File: src/rtl/decode_pkg.sv
// decode_pkg: opcode map, class and FIFO-state enums, and instruction field positions
package decode_pkg;
  localparam logic [5:0] OP_R0   = 6'b000000;
  localparam logic [5:0] OP_R1   = 6'b001000;
  localparam logic [5:0] OP_BR0  = 6'b000001;
  localparam logic [5:0] OP_BR1  = 6'b001001;
  localparam logic [5:0] OP_LW   = 6'b000010;
  localparam logic [5:0] OP_SW   = 6'b000011;
  localparam logic [5:0] OP_J    = 6'b000100;
  localparam logic [5:0] OP_SLTI = 6'b000110;
  localparam logic [5:0] OP_ORI  = 6'b000111;
  localparam logic [5:0] OP_ADDI = 6'b001010;
  localparam logic [5:0] OP_LUI  = 6'b101010;
  localparam int OP_HI = 31, OP_LO = 26;
  localparam int RS_HI = 25, RS_LO = 21;
  localparam int RT_HI = 20, RT_LO = 16;
  localparam int RD_HI = 15, RD_LO = 11;
  localparam int SH_HI = 10, SH_LO = 6;
  localparam int FT_HI = 5, FT_LO = 0;
  localparam int ALU_HI = 3, ALU_LO = 2;
  localparam int IMM_HI = 15, IMM_LO = 0;
  localparam int JT_HI = 25, JT_LO = 0;
  typedef enum logic [2:0] {CLS_R, CLS_BR, CLS_LW, CLS_SW, CLS_J, CLS_LUI, CLS_IMM, CLS_ILL} cls_t;
  typedef enum logic [1:0] {EMPTY, ONE, FULL} fifo_state_t;
  function automatic cls_t opcode_cls(input logic [5:0] o);
    return (o == OP_R0 || o == OP_R1) ? CLS_R :
           (o == OP_BR0 || o == OP_BR1) ? CLS_BR :
           (o == OP_LW) ? CLS_LW :
           (o == OP_SW) ? CLS_SW :
           (o == OP_J) ? CLS_J :
           (o == OP_SLTI || o == OP_ORI || o == OP_ADDI) ? CLS_IMM :
           (o == OP_LUI) ? CLS_LUI : CLS_ILL;
  endfunction
endpackage

File: src/rtl/decode_skid_buf.sv
// decode_skid_buf: 2-entry FIFO holding decoded entries between decode and the consumer
// Ports: clk, rst (async, active-high), flush (sync discard), in_valid/in_ready/in_data upstream,
// out_valid/out_ready/out_data downstream; out_data is 0 while empty.
module decode_skid_buf import decode_pkg::*; #(
  parameter int W = 8
) (
  input  logic         clk,
  input  logic         rst,
  input  logic         flush,
  input  logic         in_valid,
  output logic         in_ready,
  input  logic [W-1:0] in_data,
  output logic         out_valid,
  input  logic         out_ready,
  output logic [W-1:0] out_data
);
  fifo_state_t state, state_n;
  logic wr_ptr, rd_ptr;
  logic [W-1:0] mem [2];
  logic push, pop;
  assign in_ready  = state != FULL;
  assign out_valid = state != EMPTY;
  assign push      = in_valid & in_ready;
  assign pop       = out_valid & out_ready;
  assign out_data  = out_valid ? mem[rd_ptr] : '0;
  always_comb begin
    state_n = state;
    case (state)
      EMPTY:   state_n = push ? ONE : EMPTY;
      ONE:     state_n = (push & !pop) ? FULL : (pop & !push) ? EMPTY : ONE;
      FULL:    state_n = pop ? ONE : FULL;
      default: state_n = EMPTY;
    endcase
  end
  always_ff @(posedge clk or posedge rst)
    if (rst) begin
      state  <= EMPTY;
      wr_ptr <= 1'b0;
      rd_ptr <= 1'b0;
    end else if (flush) begin
      state  <= EMPTY;
      wr_ptr <= 1'b0;
      rd_ptr <= 1'b0;
    end else begin
      state  <= state_n;
      wr_ptr <= wr_ptr ^ push;
      rd_ptr <= rd_ptr ^ pop;
    end
  // A word written during a flush is harmless: the pointers return to 0 and the slot is never read.
  always_ff @(posedge clk)
    if (push) mem[wr_ptr] <= in_data;
endmodule

File: src/rtl/instr_decode_stage.sv
// instr_decode_stage: combinational instruction decode registered into a 2-entry output FIFO
// Ports: clk, rst (async, active-high), flush; in_valid/in_ready/in_instr/in_pc upstream;
// out_valid/out_ready downstream with decoded fields op, rs, rt, rd, shamt, ftn, aluop,
// imm_ext, jump_addr, lui_val, cls, reg_we, mem_re, mem_we, illegal (all 0 while empty).
// Macro DECODE_ILLEGAL_TRAP_EN: flag unknown opcodes as cls=ILL/illegal=1; otherwise they decode as a NOP.
module instr_decode_stage import decode_pkg::*; #(
  parameter int XLEN         = 32,
  parameter int SIGN_EXT_IMM = 1
) (
  input  logic            clk,
  input  logic            rst,
  input  logic            flush,
  input  logic            in_valid,
  output logic            in_ready,
  input  logic [31:0]     in_instr,
  input  logic [XLEN-1:0] in_pc,
  output logic            out_valid,
  input  logic            out_ready,
  output logic [5:0]      op,
  output logic [4:0]      rs,
  output logic [4:0]      rt,
  output logic [4:0]      rd,
  output logic [4:0]      shamt,
  output logic [5:0]      ftn,
  output logic [1:0]      aluop,
  output logic [XLEN-1:0] imm_ext,
  output logic [XLEN-1:0] jump_addr,
  output logic [XLEN-1:0] lui_val,
  output logic [2:0]      cls,
  output logic            reg_we,
  output logic            mem_re,
  output logic            mem_we,
  output logic            illegal
);
  typedef struct packed {
    logic [5:0]      op;
    logic [4:0]      rs;
    logic [4:0]      rt;
    logic [4:0]      rd;
    logic [4:0]      shamt;
    logic [5:0]      ftn;
    logic [1:0]      aluop;
    logic [XLEN-1:0] imm_ext;
    logic [XLEN-1:0] jump_addr;
    logic [XLEN-1:0] lui_val;
    cls_t            cls;
    logic            reg_we;
    logic            mem_re;
    logic            mem_we;
    logic            illegal;
  } dec_t;
  dec_t d, q;
  logic [5:0] opc;
  logic [15:0] imm;
  cls_t c;
  logic is_r, is_br, is_lw, is_sw, is_j, is_lui, is_imm, is_ill;
  logic use_rs, use_imm, zext;
  logic unused_pc;
  assign opc       = in_instr[OP_HI:OP_LO];
  assign imm       = in_instr[IMM_HI:IMM_LO];
  assign c         = opcode_cls(opc);
  assign is_r      = c == CLS_R;
  assign is_br     = c == CLS_BR;
  assign is_lw     = c == CLS_LW;
  assign is_sw     = c == CLS_SW;
  assign is_j      = c == CLS_J;
  assign is_lui    = c == CLS_LUI;
  assign is_imm    = c == CLS_IMM;
  assign is_ill    = c == CLS_ILL;
  assign use_rs    = is_r | is_br | is_lw | is_sw | is_imm;
  assign use_imm   = is_br | is_lw | is_sw | is_imm;
  assign zext      = (SIGN_EXT_IMM == 0) || (opc == OP_ORI);
  assign unused_pc = ^in_pc[27:0];
  // Unknown opcodes fall through every class predicate, so all fields and enables are already 0.
  always_comb begin
    d           = '0;
    d.rs        = use_rs ? in_instr[RS_HI:RS_LO] : '0;
    d.rt        = (use_rs | is_lui) ? in_instr[RT_HI:RT_LO] : '0;
    d.rd        = is_r ? in_instr[RD_HI:RD_LO] : '0;
    d.shamt     = is_r ? in_instr[SH_HI:SH_LO] : '0;
    d.ftn       = is_r ? in_instr[FT_HI:FT_LO] : '0;
    d.aluop     = is_r ? in_instr[ALU_HI:ALU_LO] : '0;
    d.imm_ext   = !use_imm ? '0 : zext ? XLEN'(imm) : XLEN'($signed(imm));
    d.jump_addr = is_j ? {in_pc[XLEN-1:28], in_instr[JT_HI:JT_LO], 2'b00} : '0;
    d.lui_val   = is_lui ? XLEN'($signed({imm, 16'b0})) : '0;
    d.reg_we    = is_r | is_lw | is_imm | is_lui;
    d.mem_re    = is_lw;
    d.mem_we    = is_sw;
`ifdef DECODE_ILLEGAL_TRAP_EN
    d.op        = opc;
    d.cls       = c;
    d.illegal   = is_ill;
`else
    d.op        = is_ill ? '0 : opc;
    d.cls       = is_ill ? CLS_R : c;
    d.illegal   = 1'b0;
`endif
  end
  decode_skid_buf #(.W($bits(dec_t))) u_buf (
    .clk      (clk),
    .rst      (rst),
    .flush    (flush),
    .in_valid (in_valid),
    .in_ready (in_ready),
    .in_data  (d),
    .out_valid(out_valid),
    .out_ready(out_ready),
    .out_data (q)
  );
  assign op        = q.op;
  assign rs        = q.rs;
  assign rt        = q.rt;
  assign rd        = q.rd;
  assign shamt     = q.shamt;
  assign ftn       = q.ftn;
  assign aluop     = q.aluop;
  assign imm_ext   = q.imm_ext;
  assign jump_addr = q.jump_addr;
  assign lui_val   = q.lui_val;
  assign cls       = q.cls;
  assign reg_we    = q.reg_we;
  assign mem_re    = q.mem_re;
  assign mem_we    = q.mem_we;
  assign illegal   = q.illegal;
endmodule

File: config.mk
export PLATFORM = ihp-sg13g2
export DESIGN_NAME = instr_decode_stage
export DESIGN_NICKNAME = d
export VERILOG_FILES = /design/src/rtl/decode_pkg.sv /design/src/rtl/decode_skid_buf.sv /design/src/rtl/instr_decode_stage.sv
export SDC_FILE = /design/constraint.sdc
export NUM_CORES = 1
export LEC_CHECK = 0
export ABC_AREA = 1
export BUFFER_PORTS_ARGS = -buffer_cell sg13g2_buf_2
export CAP_MARGIN = 20
export CORE_MARGIN = 18
export CORE_UTILIZATION = 30
export CTS_CLUSTER_SIZE = 7
export DETAILED_ROUTE_END_ITERATION = 8
export HOLD_SLACK_MARGIN = 0.08
export PLACE_DENSITY = 0.45
export SETUP_SLACK_MARGIN = 0.05
export SLEW_MARGIN = 30
export SYNTH_ARGS = -nofsm -noshare
export SYNTH_HDL_FRONTEND = slang
export SYNTH_SLANG_ARGS = --single-unit
File: constraint.sdc
create_clock -name clk -period 2.2 [get_ports clk]
set_input_delay 0.33 -clock clk [delete_from_list [all_inputs] [get_ports clk]]
set_output_delay 0.33 -clock clk [all_outputs]
set_load 0.01 [all_outputs]
Word-level counts from Yosys, hierarchy flattened
Memory sizes are Yosys's and may differ from the RTL's.
Index checks and enable logic that the tools add are counted.
Widths: inputs -> output; s select.
{"block": "word_totals", "reg_bits": 4, "ramBits": 272, "in_bits": 69, "output_inout_bits": 139, "wordCells": 81, "mem_count": 1}
{"block": "classes", "n_eq_ne": 20, "mux": 30, "n_bitwise": 17, "n_reduce_logical": 10}
{"name": "u_buf.mem", "depth": 2, "word_bits": 136, "rd": 1, "rd_ports_with_merged_regs": 0, "wr": 1, "line": "decode_skid_buf.sv:19", "text": "logic [W-1:0] mem [2];"}
{"op": "$mux 137", "count": 1}
{"op": "$mux 32", "count": 4}
{"op": "$mux 5", "count": 4}
{"op": "$eq 6x3->1 const B", "count": 3}
{"op": "$eq 6x4->1 const B", "count": 3}
{"op": "$mux 3", "count": 5}
{"op": "$mux 2", "count": 7}
{"op": "$eq 3x3->1 const B", "count": 4}
{"op": "$eq 6x2->1 const B", "count": 2}
{"op": "$mux 6", "count": 2}
{"op": "$or 1x1->1", "count": 11}
{"op": "$eq 3x2->1 const B", "count": 2}
{"op": "$eq 6x1->1 const B", "count": 1}
{"op": "$eq 6x6->1 const B", "count": 1}
{"op": "$logic_not 6->1", "count": 1}
{"op": "$mux 1", "count": 6}
{"op": "$pmux 2 s3", "count": 1}
{"op": "$and 1x1->1", "count": 4}
{"op": "$logic_or 1x1->1", "count": 4}
{"op": "$eq 3x1->1 const B", "count": 1}
{"op": "$logic_not 3->1", "count": 1}
{"op": "$eq 2x1->1 const B", "count": 1}
{"op": "$eq 2x2->1 const B", "count": 1}
{"op": "$logic_not 1->1", "count": 2}
{"op": "4 further kinds", "count": 5}

Depth between registers and ports, before layout
Gate-level depths: netlist (run 1).
{"block": "logic_depth", "ltp_word": 16, "depth_mapped": 13, "mapped_depth_nobuf": 10}

By module
A second synthesis (run 1) with hierarchy kept.
{"block": "unflattened", "hier_cells": 1882, "area_unflattened_um2": 27428.3}
{"mod": "decode_skid_buf", "instances": 1, "cells_per_inst": 1714, "area_per_inst_um2": 26103.8, "seq_area_each_um2": 13618.9}
{"mod": "instr_decode_stage", "instances": 1, "cells_per_inst": 168, "area_per_inst_um2": 1324.5, "seq_area_each_um2": 0.0}

Worst setup path before layout (run 1)
OpenSTA, ideal clock, no wires.
{"block": "synth_path", "kind": "reg2out", "from": "register u_buf.rd_ptr", "to": "output imm_ext[17]", "arrival_time_ns": 1.050, "path_slack_ns": 0.820, "path_stages_with_launch": 6, "n_path_buf": 4, "path_cell_list": "dfrbpq_1 buf_1 buf_1 buf_1 a21oi_1 buf_1"}
{"block": "synth_between", "elab_chain_cells": 2}
{"element": "from (decl)", "line": "decode_skid_buf.sv:18", "text": "logic wr_ptr, rd_ptr;"}
{"element": "from (signal assigned)", "line": "decode_skid_buf.sv:47", "text": "rd_ptr <= rd_ptr ^ pop;"}
{"element": "$mem_v2 2x136"}
{"element": "$mux 137", "line": "decode_skid_buf.sv:25", "text": "assign out_data = out_valid ? mem[rd_ptr] : '0;"}
{"element": "to (decl)", "line": "instr_decode_stage.sv:26", "text": "output logic [XLEN-1:0] imm_ext,"}
No other way between the ends.

Final worst setup path (run 1)
{"block": "layout_path", "from": "register u_buf.rd_ptr", "to": "output shamt[2]"}
{"block": "layout_between", "elab_chain_cells": 2}
{"element": "$mem_v2 2x136"}
{"element": "$mux 137", "line": "decode_skid_buf.sv:25"}
{"element": "to (decl)", "line": "instr_decode_stage.sv:23", "text": "output logic [4:0] shamt,"}
No other way between the ends.

==> impl_results.md, run 1 <==
- Status: complete, no violations
- DRC Markers: 0
- Sequential cell area fraction in the yosys report: 0.538
- Critical path class: flop to primary output
- GRT Resource Usage Total: 0.0710
- DR top layer: Metal4
- Hold Vio Cnt, Final: 0
- Most common cell after layout, fill and taps aside: dfrbpq_1
- Post-Syn Area: around 0.019 mm²
- Flip-flop and latch count after synthesis: 204
- RSZ-0062 raised after global routing: false
- Wire length on Metal2: between 20 and 25 mm
- CP max FO: 7
- CTS Sinks: approximately 200
- CP max stage delay: between 0.2 and 0.25 ns
- Most frequent cell on the critical path: buf_1
- Initial antenna violation count: 0
- Global route overflow: 0
- Post-CTS Setup Bufs: 0
- DR iter-0 viols: 331
- Worst VDD drop: about 9.1 mV
- Tmin final: approximately 1.9 ns
- Final TNS setup: 0 ns
- Number of max-cap violations: 0
- Final slew viol count: 0
- Nets: around 1700
- Pre-antenna DRT Iters: 4
- Worst r2r dst: u_buf.mem[0][58]
- Synth Instances: about 1200
- Final ANT Viol Nets: 0
- Largest net degree at the start of global routing: 9
- Max Root-Sink Buffers: 3
- Hold path depth: 2
- Max transition margin: 0.866
- Total die area: approximately 0.08 mm²
- Setup crit start kind: flop
- Main area contributors after synthesis: dfrbpq_1 (54%), o21ai_1 (7.0%), nor2_1 (5.4%)
- First-pass GRT wire length: 65.3 mm
- Core area: between 0.06 and 0.07 mm²
- Ant diodes: 0
- Max-fanout violation count: 0
- PwrDens: approximately 420 mW/mm²
- Routed wire per std cell: around 27 µm
- Yosys cell types: 26
- Tightest Hold Check Type: primary input to flop
- Fillers: 4022
- Metal4 WL: approximately 250 µm
- GP Congestion: 0.532
- Yosys top cell area share: 0.538
- Synth Area per Inst: around 16 µm²
- CTS Buf Count: 39
- Fin Clk Skew: roughly 0.0063 ns
- Fmax: roughly 520 MHz
- Final hold slack: 0.202 ns
- Die span in y: 285 µm
- CP max stage cell: dfrbpq_1
- Synthesis-to-layout area growth: 25.0%
- CP required: between 1.5 and 2 ns
- Area after DPL: 0.0215 mm²
- CTS tree: done
- Via Count: between 8000 and 9000
- Crit path capture type: primary output
- Drt total wl: between 40 and 50 mm
- H-tree Lvls: 3
- Synth Flop Type: dfrbpq_1
- Share of cells above drive strength 1: 0.143
- Vias per Instance: roughly 5.2
- Reg2Reg Depth: 8
- Commonest non-fill, non-tap cells in the layout: dfrbpq_1 (204), tiehi (200), buf_2 (164), inv_1 (162), o21ai_1 (144)
- Metal3 wire length: approximately 21 mm
- Row cnt: 65
- Finished Cell Area: 0.0232 mm²
- Final Cycle Share: 0.868
- Ys Warns: 1
- Hold Crit Endpoint: u_buf.wr_ptr
- Vias in the first global route: about 9000
- Hold buffer count at CTS: 0
- Worst-path cell chain: buf_1 > buf_1 > buf_1 > buf_1 > nor2_1 > a221oi_1 > buf_2
- Arr. time, crit path: between 1.5 and 2 ns
- Worst skew pair latency: between 0.2 and 0.3 ns
- Register-to-register setup slack: between 0.6 and 0.7 ns
- Worst hold start: flush
- Tapcell count: 0
- # IOs: 208
- Chip width: roughly 280 µm
- Slew @ Worst Pin: between 0.3 and 0.4 ns
- Leakage power: between 2000 and 2500 nW
- Synth area leader: dfrbpq_1
- Total power: a little under 10 mW
- Clock transition at path regs: approximately 0.02 ns
- Detailed-placement wirelength estimate: 34.7 mm
- Root Driver: buf_8
- Initial Util: 0.305
- Setup violators final: 0
- IO buf count: between 150 and 200
- Origin of the critical flop-to-flop path: u_buf.state[0]
## worst max path at each step
stage / startpoint / endpoint / slack [ns] / cells after the start
after CTS: u_buf.state[0] / jump_addr[29] / 0.16 / 7
after floorplan: u_buf.rd_ptr / imm_ext[17] / 0.82 / 5
after global placement: u_buf.state[0] / jump_addr[29] / 0.51 / 7
after global routing: u_buf.rd_ptr / jump_addr[19] / 0.09 / 7
after detailed placement: in_instr[27] / u_buf.mem[1][29] / 0.47 / 10
final: u_buf.rd_ptr / shamt[2] / 0.29 / 7
## cells in the mapped netlist, types with 2 or more instances
| cell | count |
|---|---|
| nor2b_1 | 12 |
| buf_4 | 4 |
| nand2_2 | 5 |
| inv_2 | 2 |
| dfrbpq_1 | 204 |
| buf_1 | 86 |
| a22oi_1 | 2 |
| inv_1 | 162 |
| o21ai_1 | 144 |
| nor4_1 | 2 |
| a221oi_1 | 64 |
| nand4_1 | 2 |
| nand2_1 | 124 |
| nor2_2 | 14 |
| mux2_1 | 48 |
| nand3_1 | 28 |
| a21o_1 | 17 |
| nor2_1 | 138 |
| buf_8 | 4 |
| a21oi_1 | 56 |
| buf_2 | 34 |
| nor3_1 | 21 |
## power by group
part | internal, mW | switching [mW]
sequential | 5.25 | 0.0467
clock | 2.47 | 1.21
combinational | 0.250 | 0.482
## stage by stage
stage / instances / utilization / setup WS, ns
after floorplan: 1395 / - / 0.820
after global placement: 1562 / 0.353 / 0.506
after global routing: 1605 / 0.381 / 0.0878
final: 1605 / 0.381 / 0.289
after CTS: 1605 / 0.381 / 0.164
after detailed placement: 1562 / 0.353 / 0.475
## worst max-delay path, delay by kind of cell, from the launching register on
family / cells / cell delay [ns]
flip-flops: 1 / 0.22
buffers and inverters: 5 / 0.84
AND/OR/NAND/NOR: 1 / 0.07
AO/OA/AOI/OAI: 1 / 0.16
## logic make-up (layout without fill, tap and decap cells)
group                  Yosys count  count (layout)  share of synthesized area
other                            2             220                   0.000781
buffers and inverters          292             502                      0.107
and+or+nand+nor                347             347                      0.146
AOI/OAI and AO/OA              284             284                      0.161
DFF                            204             204                      0.538
muxes                           48              48                     0.0469
## per-layer routing
layer,global-route usage,vias to the layer above
Metal1,-,4627
Metal2,0.164,3705
Metal3,0.123,47
Metal4,0,0
Metal5,0,-
## state kept, by name, summed over array words and instances (netlist names)
| name | flops |
|---|---|
| u_buf.mem | 200 |
| u_buf.state | 2 |
| u_buf.rd_ptr | 1 |
| u_buf.wr_ptr | 1 |
## what timing repair did
| item | 4_1_cts | 5_1_grt |
|---|---|---|
| gates resized for setup | 0 | 1 |
| endpoints found under the hold margin | 0 | 0 |
| setup endpoints to repair | 0 | 3 |
## cell type report
class | count | area, µm² | area share
Timing Repair Buffer | 295 | 2440 | 0.105
Tie cell | 220 | 1600 | 0.0687
Clock inverter | 1 | 5.44 | 0.000234
Inverter | 164 | 898 | 0.0387
Multi-Input combinational cell | 679 | 6580 | 0.283
Sequential cell | 204 | 9990 | 0.430
Clock buffer | 42 | 1710 | 0.0736
Note: power is estimated with default switching activity, not from simulation.
==> run 2, diff against run 1 <==
Settings changed: CTS_BUF_LIST set to sg13g2_buf_4 sg13g2_buf_8.
==> impl_results.md, run 2 (synthesized netlist as in run 1, its figures left out) <==
- Core area: 0.0610 mm² (unchanged)
- Leakage power: 2460 nW (was 2440 nW)
- Worst VDD drop: 8.75 mV (was 9.05 mV)
- Setup crit start kind: flop (unchanged)
- Critical path class: flop to primary output (unchanged)
- Final slew viol count: 0 (unchanged)
- Worst skew pair latency: 0.28 ns (was 0.29 ns)
- Fin Clk Skew: 0.0119 ns (was 0.00634 ns)
- Commonest non-fill, non-tap cells in the layout: dfrbpq_1 (204), tiehi (200), buf_2 (164), inv_1 (162), o21ai_1 (144) (unchanged)
- Most frequent cell on the critical path: buf_1 (unchanged)
- Total power: 8.44 mW (was 9.72 mW)
- Slew @ Worst Pin: 0.331 ns (was 0.335 ns)
- Final ANT Viol Nets: 0 (unchanged)
- First element of the critical path: u_buf.rd_ptr (unchanged)
- Share of cells above drive strength 1: 0.143 (unchanged)
- First-pass GRT wire length: 65.3 mm (about the same)
- # IOs: 208 (unchanged)
- Tmin final: 1.94 ns (was 1.91 ns)
- Drt total wl: 44.1 mm (was 44.0 mm)
- Post-CTS Setup Bufs: 0 (unchanged)
- Initial antenna violation count: 0 (unchanged)
- Via Count: 8401 (was 8379)
- Worst-path cell chain: buf_1 > buf_1 > buf_1 > buf_1 > nor2_1 > a221oi_1 > buf_2 (unchanged)
- Root Driver: buf_8 (unchanged)
- Tightest Hold Check Type: primary input to flop (unchanged)
- Chip width: 285 µm (unchanged)
- Initial Util: 0.305 (unchanged)
- Global route overflow: 0 (unchanged)
- Vias in the first global route: 9017 (was 9002)
- GP Congestion: 0.532 (unchanged)
- RSZ-0062 raised after global routing: false (unchanged)
- CP max stage delay: 0.25 ns (was 0.22 ns)
- Total die area: 0.0811 mm² (unchanged)
- Crit path capture type: primary output (unchanged)
- Largest net degree at the start of global routing: 9 (unchanged)
- Clock transition at path regs: 0.03 ns (was 0.02 ns)
- Setup violators final: 0 (unchanged)
- Fmax: 517 MHz (was 523 MHz)
- CP max stage cell: dfrbpq_1 (unchanged)
- CP max FO: 8 (was 7)
- Die span in y: 285 µm (unchanged)
- GRT Resource Usage Total: 0.0712 (was 0.0710)
- CTS tree: done (unchanged)
- IO buf count: 159 (unchanged)
- DRC Markers: 0 (unchanged)
- PwrDens: 375 mW/mm² (was 419 mW/mm²)
- Detailed-placement wirelength estimate: 34.7 mm (unchanged)
- Fillers: 4092 (was 4022)
- Max transition margin: 0.868 (was 0.866)
- Arr. time, crit path: 1.61 ns (was 1.58 ns)
- Hold path depth: 2 (unchanged)
- Max FFs per register: 200 (unchanged)
- Vias per Instance: 5.23 (was 5.22)
- Final TNS setup: 0 ns (unchanged)
- Synthesis-to-layout area growth: 21.1% (was 25.0%)
- Status: complete, no violations (unchanged)
- Pre-antenna DRT Iters: 4 (unchanged)
- Max-fanout violation count: 0 (unchanged)
- Most flops, register: u_buf.mem (unchanged)
- Reg2Reg Depth: 8 (unchanged)
- Max Root-Sink Buffers: 3 (unchanged)
- H-tree Lvls: 3 (unchanged)
- CP required: 1.87 ns (about the same)
- Ant diodes: 0 (unchanged)
- Final Cycle Share: 0.880 (was 0.868)
- DR iter-0 viols: 290 (was 331)
- Origin of the critical flop-to-flop path: u_buf.state[0] (unchanged)
- Row cnt: 65 (unchanged)
- CTS Buf Count: 39 (unchanged)
- Nets: 1672 (unchanged)
- CTS Sinks: 204 (unchanged)
- Hold Vio Cnt, Final: 0 (unchanged)
- Tapcell count: 0 (unchanged)
- Worst hold start: flush (unchanged)
- Routed wire per std cell: 27.5 µm (was 27.4 µm)
- Top Registers: u_buf.mem x200, u_buf.state x2 (unchanged)
- Number of max-cap violations: 0 (unchanged)
- Most common cell after layout, fill and taps aside: dfrbpq_1 (unchanged)
## run 2: cell types whose count changed in the layout (fill, tap and decap cells not counted), sizes merged
cell,change
inv,+1
buf,-1
## run 2: layout make-up
class | count | area [µm²] | area share
sequential | 204 | 9990 | 0.444
multi-input combinational | 679 | 6580 | 0.293
timing repair buffer | 295 | 2440 | 0.108
tie | 220 | 1600 | 0.0710
clock buffer | 41 | 967 | 0.0430
inverter | 164 | 898 | 0.0399
clock inverter | 2 | 16.3 | 0.000726
## run 2: layer usage
metal | track usage | wire, µm | vias up
Metal5 | 0 | 0 | -
Metal4 | 0 | 381 | 0
Metal3 | 0.124 | 21100 | 44
Metal2 | 0.165 | 22600 | 3726
Metal1 | - | - | 4631
## run 2: worst max-delay path, delay by kind of cell, from the launching register on
family	cells	cell delay [ns]
AO/OA/AOI/OAI	1	0.11
buffers and inverters	5	0.90
flip-flops	1	0.25
AND/OR/NAND/NOR	1	0.07
## run 2: report_power, final
part	switching [mW]	total, mW	internal [mW]
clock network	1.04	2.42	1.38
registers	0.0472	5.29	5.24
logic	0.482	0.732	0.250
total	1.57	8.44	6.87
## run 2: timing repair
action	in CTS	in global routing
gates resized for setup	0	1
hold buffers	0	0
setup endpoints to repair	0	3
## run 2: final timing paths
path | to | slack, ns
worst max register to register | u_buf.mem[0][58] | 0.66
min in group asynchronous | u_buf.state[1] | 0.35
max in group asynchronous | u_buf.rd_ptr | 1.82
worst min register to register | u_buf.mem[1][5] | 0.29
worst max-delay path | jump_addr[31] | 0.26
worst min-delay path | u_buf.wr_ptr | 0.20
## run 2: per-stage QoR
stage                      util  cells  cell area (µm²)  hold slack, ns  setup WS (ns)
after floorplan               -   1395            20200           0.269          0.820
after global placement    0.353   1562            21500           0.283          0.506
after detailed placement  0.353   1562            21500           0.289          0.475
after CTS                 0.369   1605            22500           0.184          0.171
after global routing      0.369   1605            22500           0.177         0.0945
final                     0.369   1605            22500           0.198          0.264
==> run 3, diff against run 2 <==
Settings changed: CORE_MARGIN 18 to 17, PLACE_DENSITY 0.45 to 0.46.
Clock period 2.2 ns to 1.6 ns, I/O delays scaled along.
==> impl_results.md, run 3 (synthesized netlist as in run 1, its figures left out) <==
- Pre-antenna DRT Iters: 5 (was 4)
- Worst VDD drop: 16.6 mV (was 8.75 mV)
- DR iter-0 viols: 354 (was 290)
- Number of max-cap violations: 0 (unchanged)
- First-pass GRT wire length: 65.7 mm (was 65.3 mm)
- Initial Util: 0.305 (unchanged)
- Fmax: roughly 700 MHz
- Tapcell count: 0 (unchanged)
- Reg2Reg Depth: 10 (was 8)
- Total power: 11.7 mW (was 8.44 mW)
- Max FFs per register: 200 (unchanged)
- Vias per Instance: 5.20 (was 5.23)
- Metal3 wire length: 21.3 mm (was 21.1 mm)
- H-tree Lvls: 3 (unchanged)
- Global route overflow: 0 (unchanged)
- Slew @ Worst Pin: 0.295 ns (was 0.331 ns)
- Total die area: 0.0800 mm² (was 0.0811 mm²)
- CTS Buf Count: 39 (unchanged)
- Fin Clk Skew: 0.00918 ns (was 0.0119 ns)
- Status: complete, no violations (unchanged)
- Worst skew pair latency: 0.28 ns (about the same)
- Leakage power: 2440 nW (was 2460 nW)
- RSZ-0062 raised after global routing: true (was false)
- Finished Cell Area: 0.0233 mm² (was 0.0225 mm²)
- Crit path capture type: primary output (unchanged)
- Routed wire per std cell: 26.9 µm (was 27.5 µm)
- Ant diodes: 0 (unchanged)
- Metal4 WL: 170 µm (was 381 µm)
- Pre-CTS setup slack: 0.118 ns (was 0.475 ns)
- Chip width: 283 µm (was 285 µm)
- CTS Sinks: 204 (unchanged)
- Worst hold start: flush (unchanged)
- GRT Resource Usage Total: 0.0718 (was 0.0712)
- Share of cells above drive strength 1: 0.190 (was 0.143)
- Most common cell after layout, fill and taps aside: dfrbpq_1 (unchanged)
- Setup crit start kind: flop (unchanged)
- Max transition margin: 0.882 (was 0.868)
- # IOs: 208 (unchanged)
- CP max FO: 8 (unchanged)
- Origin of the critical flop-to-flop path: u_buf.state[0] (unchanged)
- Max-fanout violation count: 0 (unchanged)
- Final hold slack: 0.139 ns (was 0.198 ns)
- Register-to-register setup slack: 0.26 ns (was 0.66 ns)
- Placed Cells: 1593 (was 1562)
- Worst r2r dst: u_buf.mem[1][60] (was u_buf.mem[0][58])
- Row cnt: 65 (unchanged)
- Tmin final: 1.45 ns
- Final slew viol count: 0 (unchanged)
- Drt total wl: 44.2 mm (was 44.1 mm)
- Hold Crit Endpoint: u_buf.rd_ptr (was u_buf.wr_ptr)
- Critical path class: flop to primary output (unchanged)
- Max Root-Sink Buffers: 3 (unchanged)
- Die span in y: 283 µm (was 285 µm)
- Detailed-placement wirelength estimate: 34.3 mm (was 34.7 mm)
- Clock transition at path regs: 0.03 ns (about the same)
- Hold Vio Cnt, Final: 0 (unchanged)
- Area after DPL: 0.0219 mm² (was 0.0215 mm²)
- Final Cycle Share: 0.905
- GP Congestion: 0.524 (was 0.532)
- Final ANT Viol Nets: 0 (unchanged)
- Largest net degree at the start of global routing: 9 (unchanged)
- Hold path depth: 2 (unchanged)
- Tightest Hold Check Type: primary input to flop (unchanged)
- Layout Cells excl Fill: 1644 (was 1605)
- Core area: 0.0610 mm² (unchanged)
- Initial antenna violation count: 0 (unchanged)
- Synthesis-to-layout area growth: 25.2% (was 21.1%)
- Wire length on Metal2: 22.7 mm (was 22.6 mm)
- Fin util: 0.381 (was 0.369)
- Root Driver: buf_8 (unchanged)
- CTS tree: done (unchanged)
- Top Registers: u_buf.mem x200, u_buf.state x2 (unchanged)
- Arr. time, crit path: 1.21 ns (was 1.61 ns)
- Vias in the first global route: 9168 (was 9017)
- Commonest non-fill, non-tap cells in the layout: dfrbpq_1 (202), buf_2 (200), tiehi (200), inv_1 (159), o21ai_1 (144) (was dfrbpq_1 (204), tiehi (200), buf_2 (164), inv_1 (162), o21ai_1 (144))
- CP required: 1.36 ns (was 1.87 ns)
- PwrDens: 504 mW/mm² (was 375 mW/mm²)
- DRC Markers: 0 (unchanged)
- DR top layer: Metal5 (was Metal4)
- Final TNS setup: 0 ns (unchanged)
- Nets: 1711 (was 1672)
- Via Count: 8542 (was 8401)
- Post-route setup slack: 0.152 ns (was 0.264 ns)
- IO buf count: 159 (unchanged)
- Most flops, register: u_buf.mem (unchanged)
- Setup violators final: 0 (unchanged)
-- run 3: worst max-delay path: stages (launching register included) --
cell and delay, ns:
dfrbpq_2 0.25, buf_8 0.12, buf_4 0.10, buf_2 0.11, a221oi_1 0.22, buf_2 0.14
-- run 3: layout make-up --
class | count | area, µm²
inverter | 164 | 902
clock buffer | 41 | 967
clock inverter | 2 | 18.1
tie | 220 | 1600
fill | 3977 | 37700
sequential | 204 | 10000
timing repair buffer | 334 | 3150
multi-input combinational | 679 | 6630
-- run 3: worst max path at each step --
stage                             from       endpoint
final                     u_buf.rd_ptr    lui_val[29]
after global routing      u_buf.rd_ptr          op[1]
after CTS                 u_buf.rd_ptr     imm_ext[1]
after detailed placement  u_buf.rd_ptr  jump_addr[31]
after global placement    u_buf.rd_ptr  jump_addr[29]
after floorplan           u_buf.rd_ptr    imm_ext[17]
-- run 3: repair_timing --
item,CTS,global route
pin swaps,4,8
setup buffers,0,8
gates resized for setup,37,48
hold endpoints to repair,0,0
hold buffers,0,0
setup endpoints to repair,108,102
-- run 3: per-layer routing --
metal | track usage | vias up
Metal5 | 0 | -
Metal2 | 0.163 | 3788
Metal3 | 0.127 | 37
Metal1 | - | 4715
Metal4 | 0 | 2
-- run 3: report_power, final --
part	internal (mW)	total, mW	switching [mW]
clock	1.90	3.32	1.42
sequential	7.21	7.28	0.0674
combinational	0.434	1.12	0.681
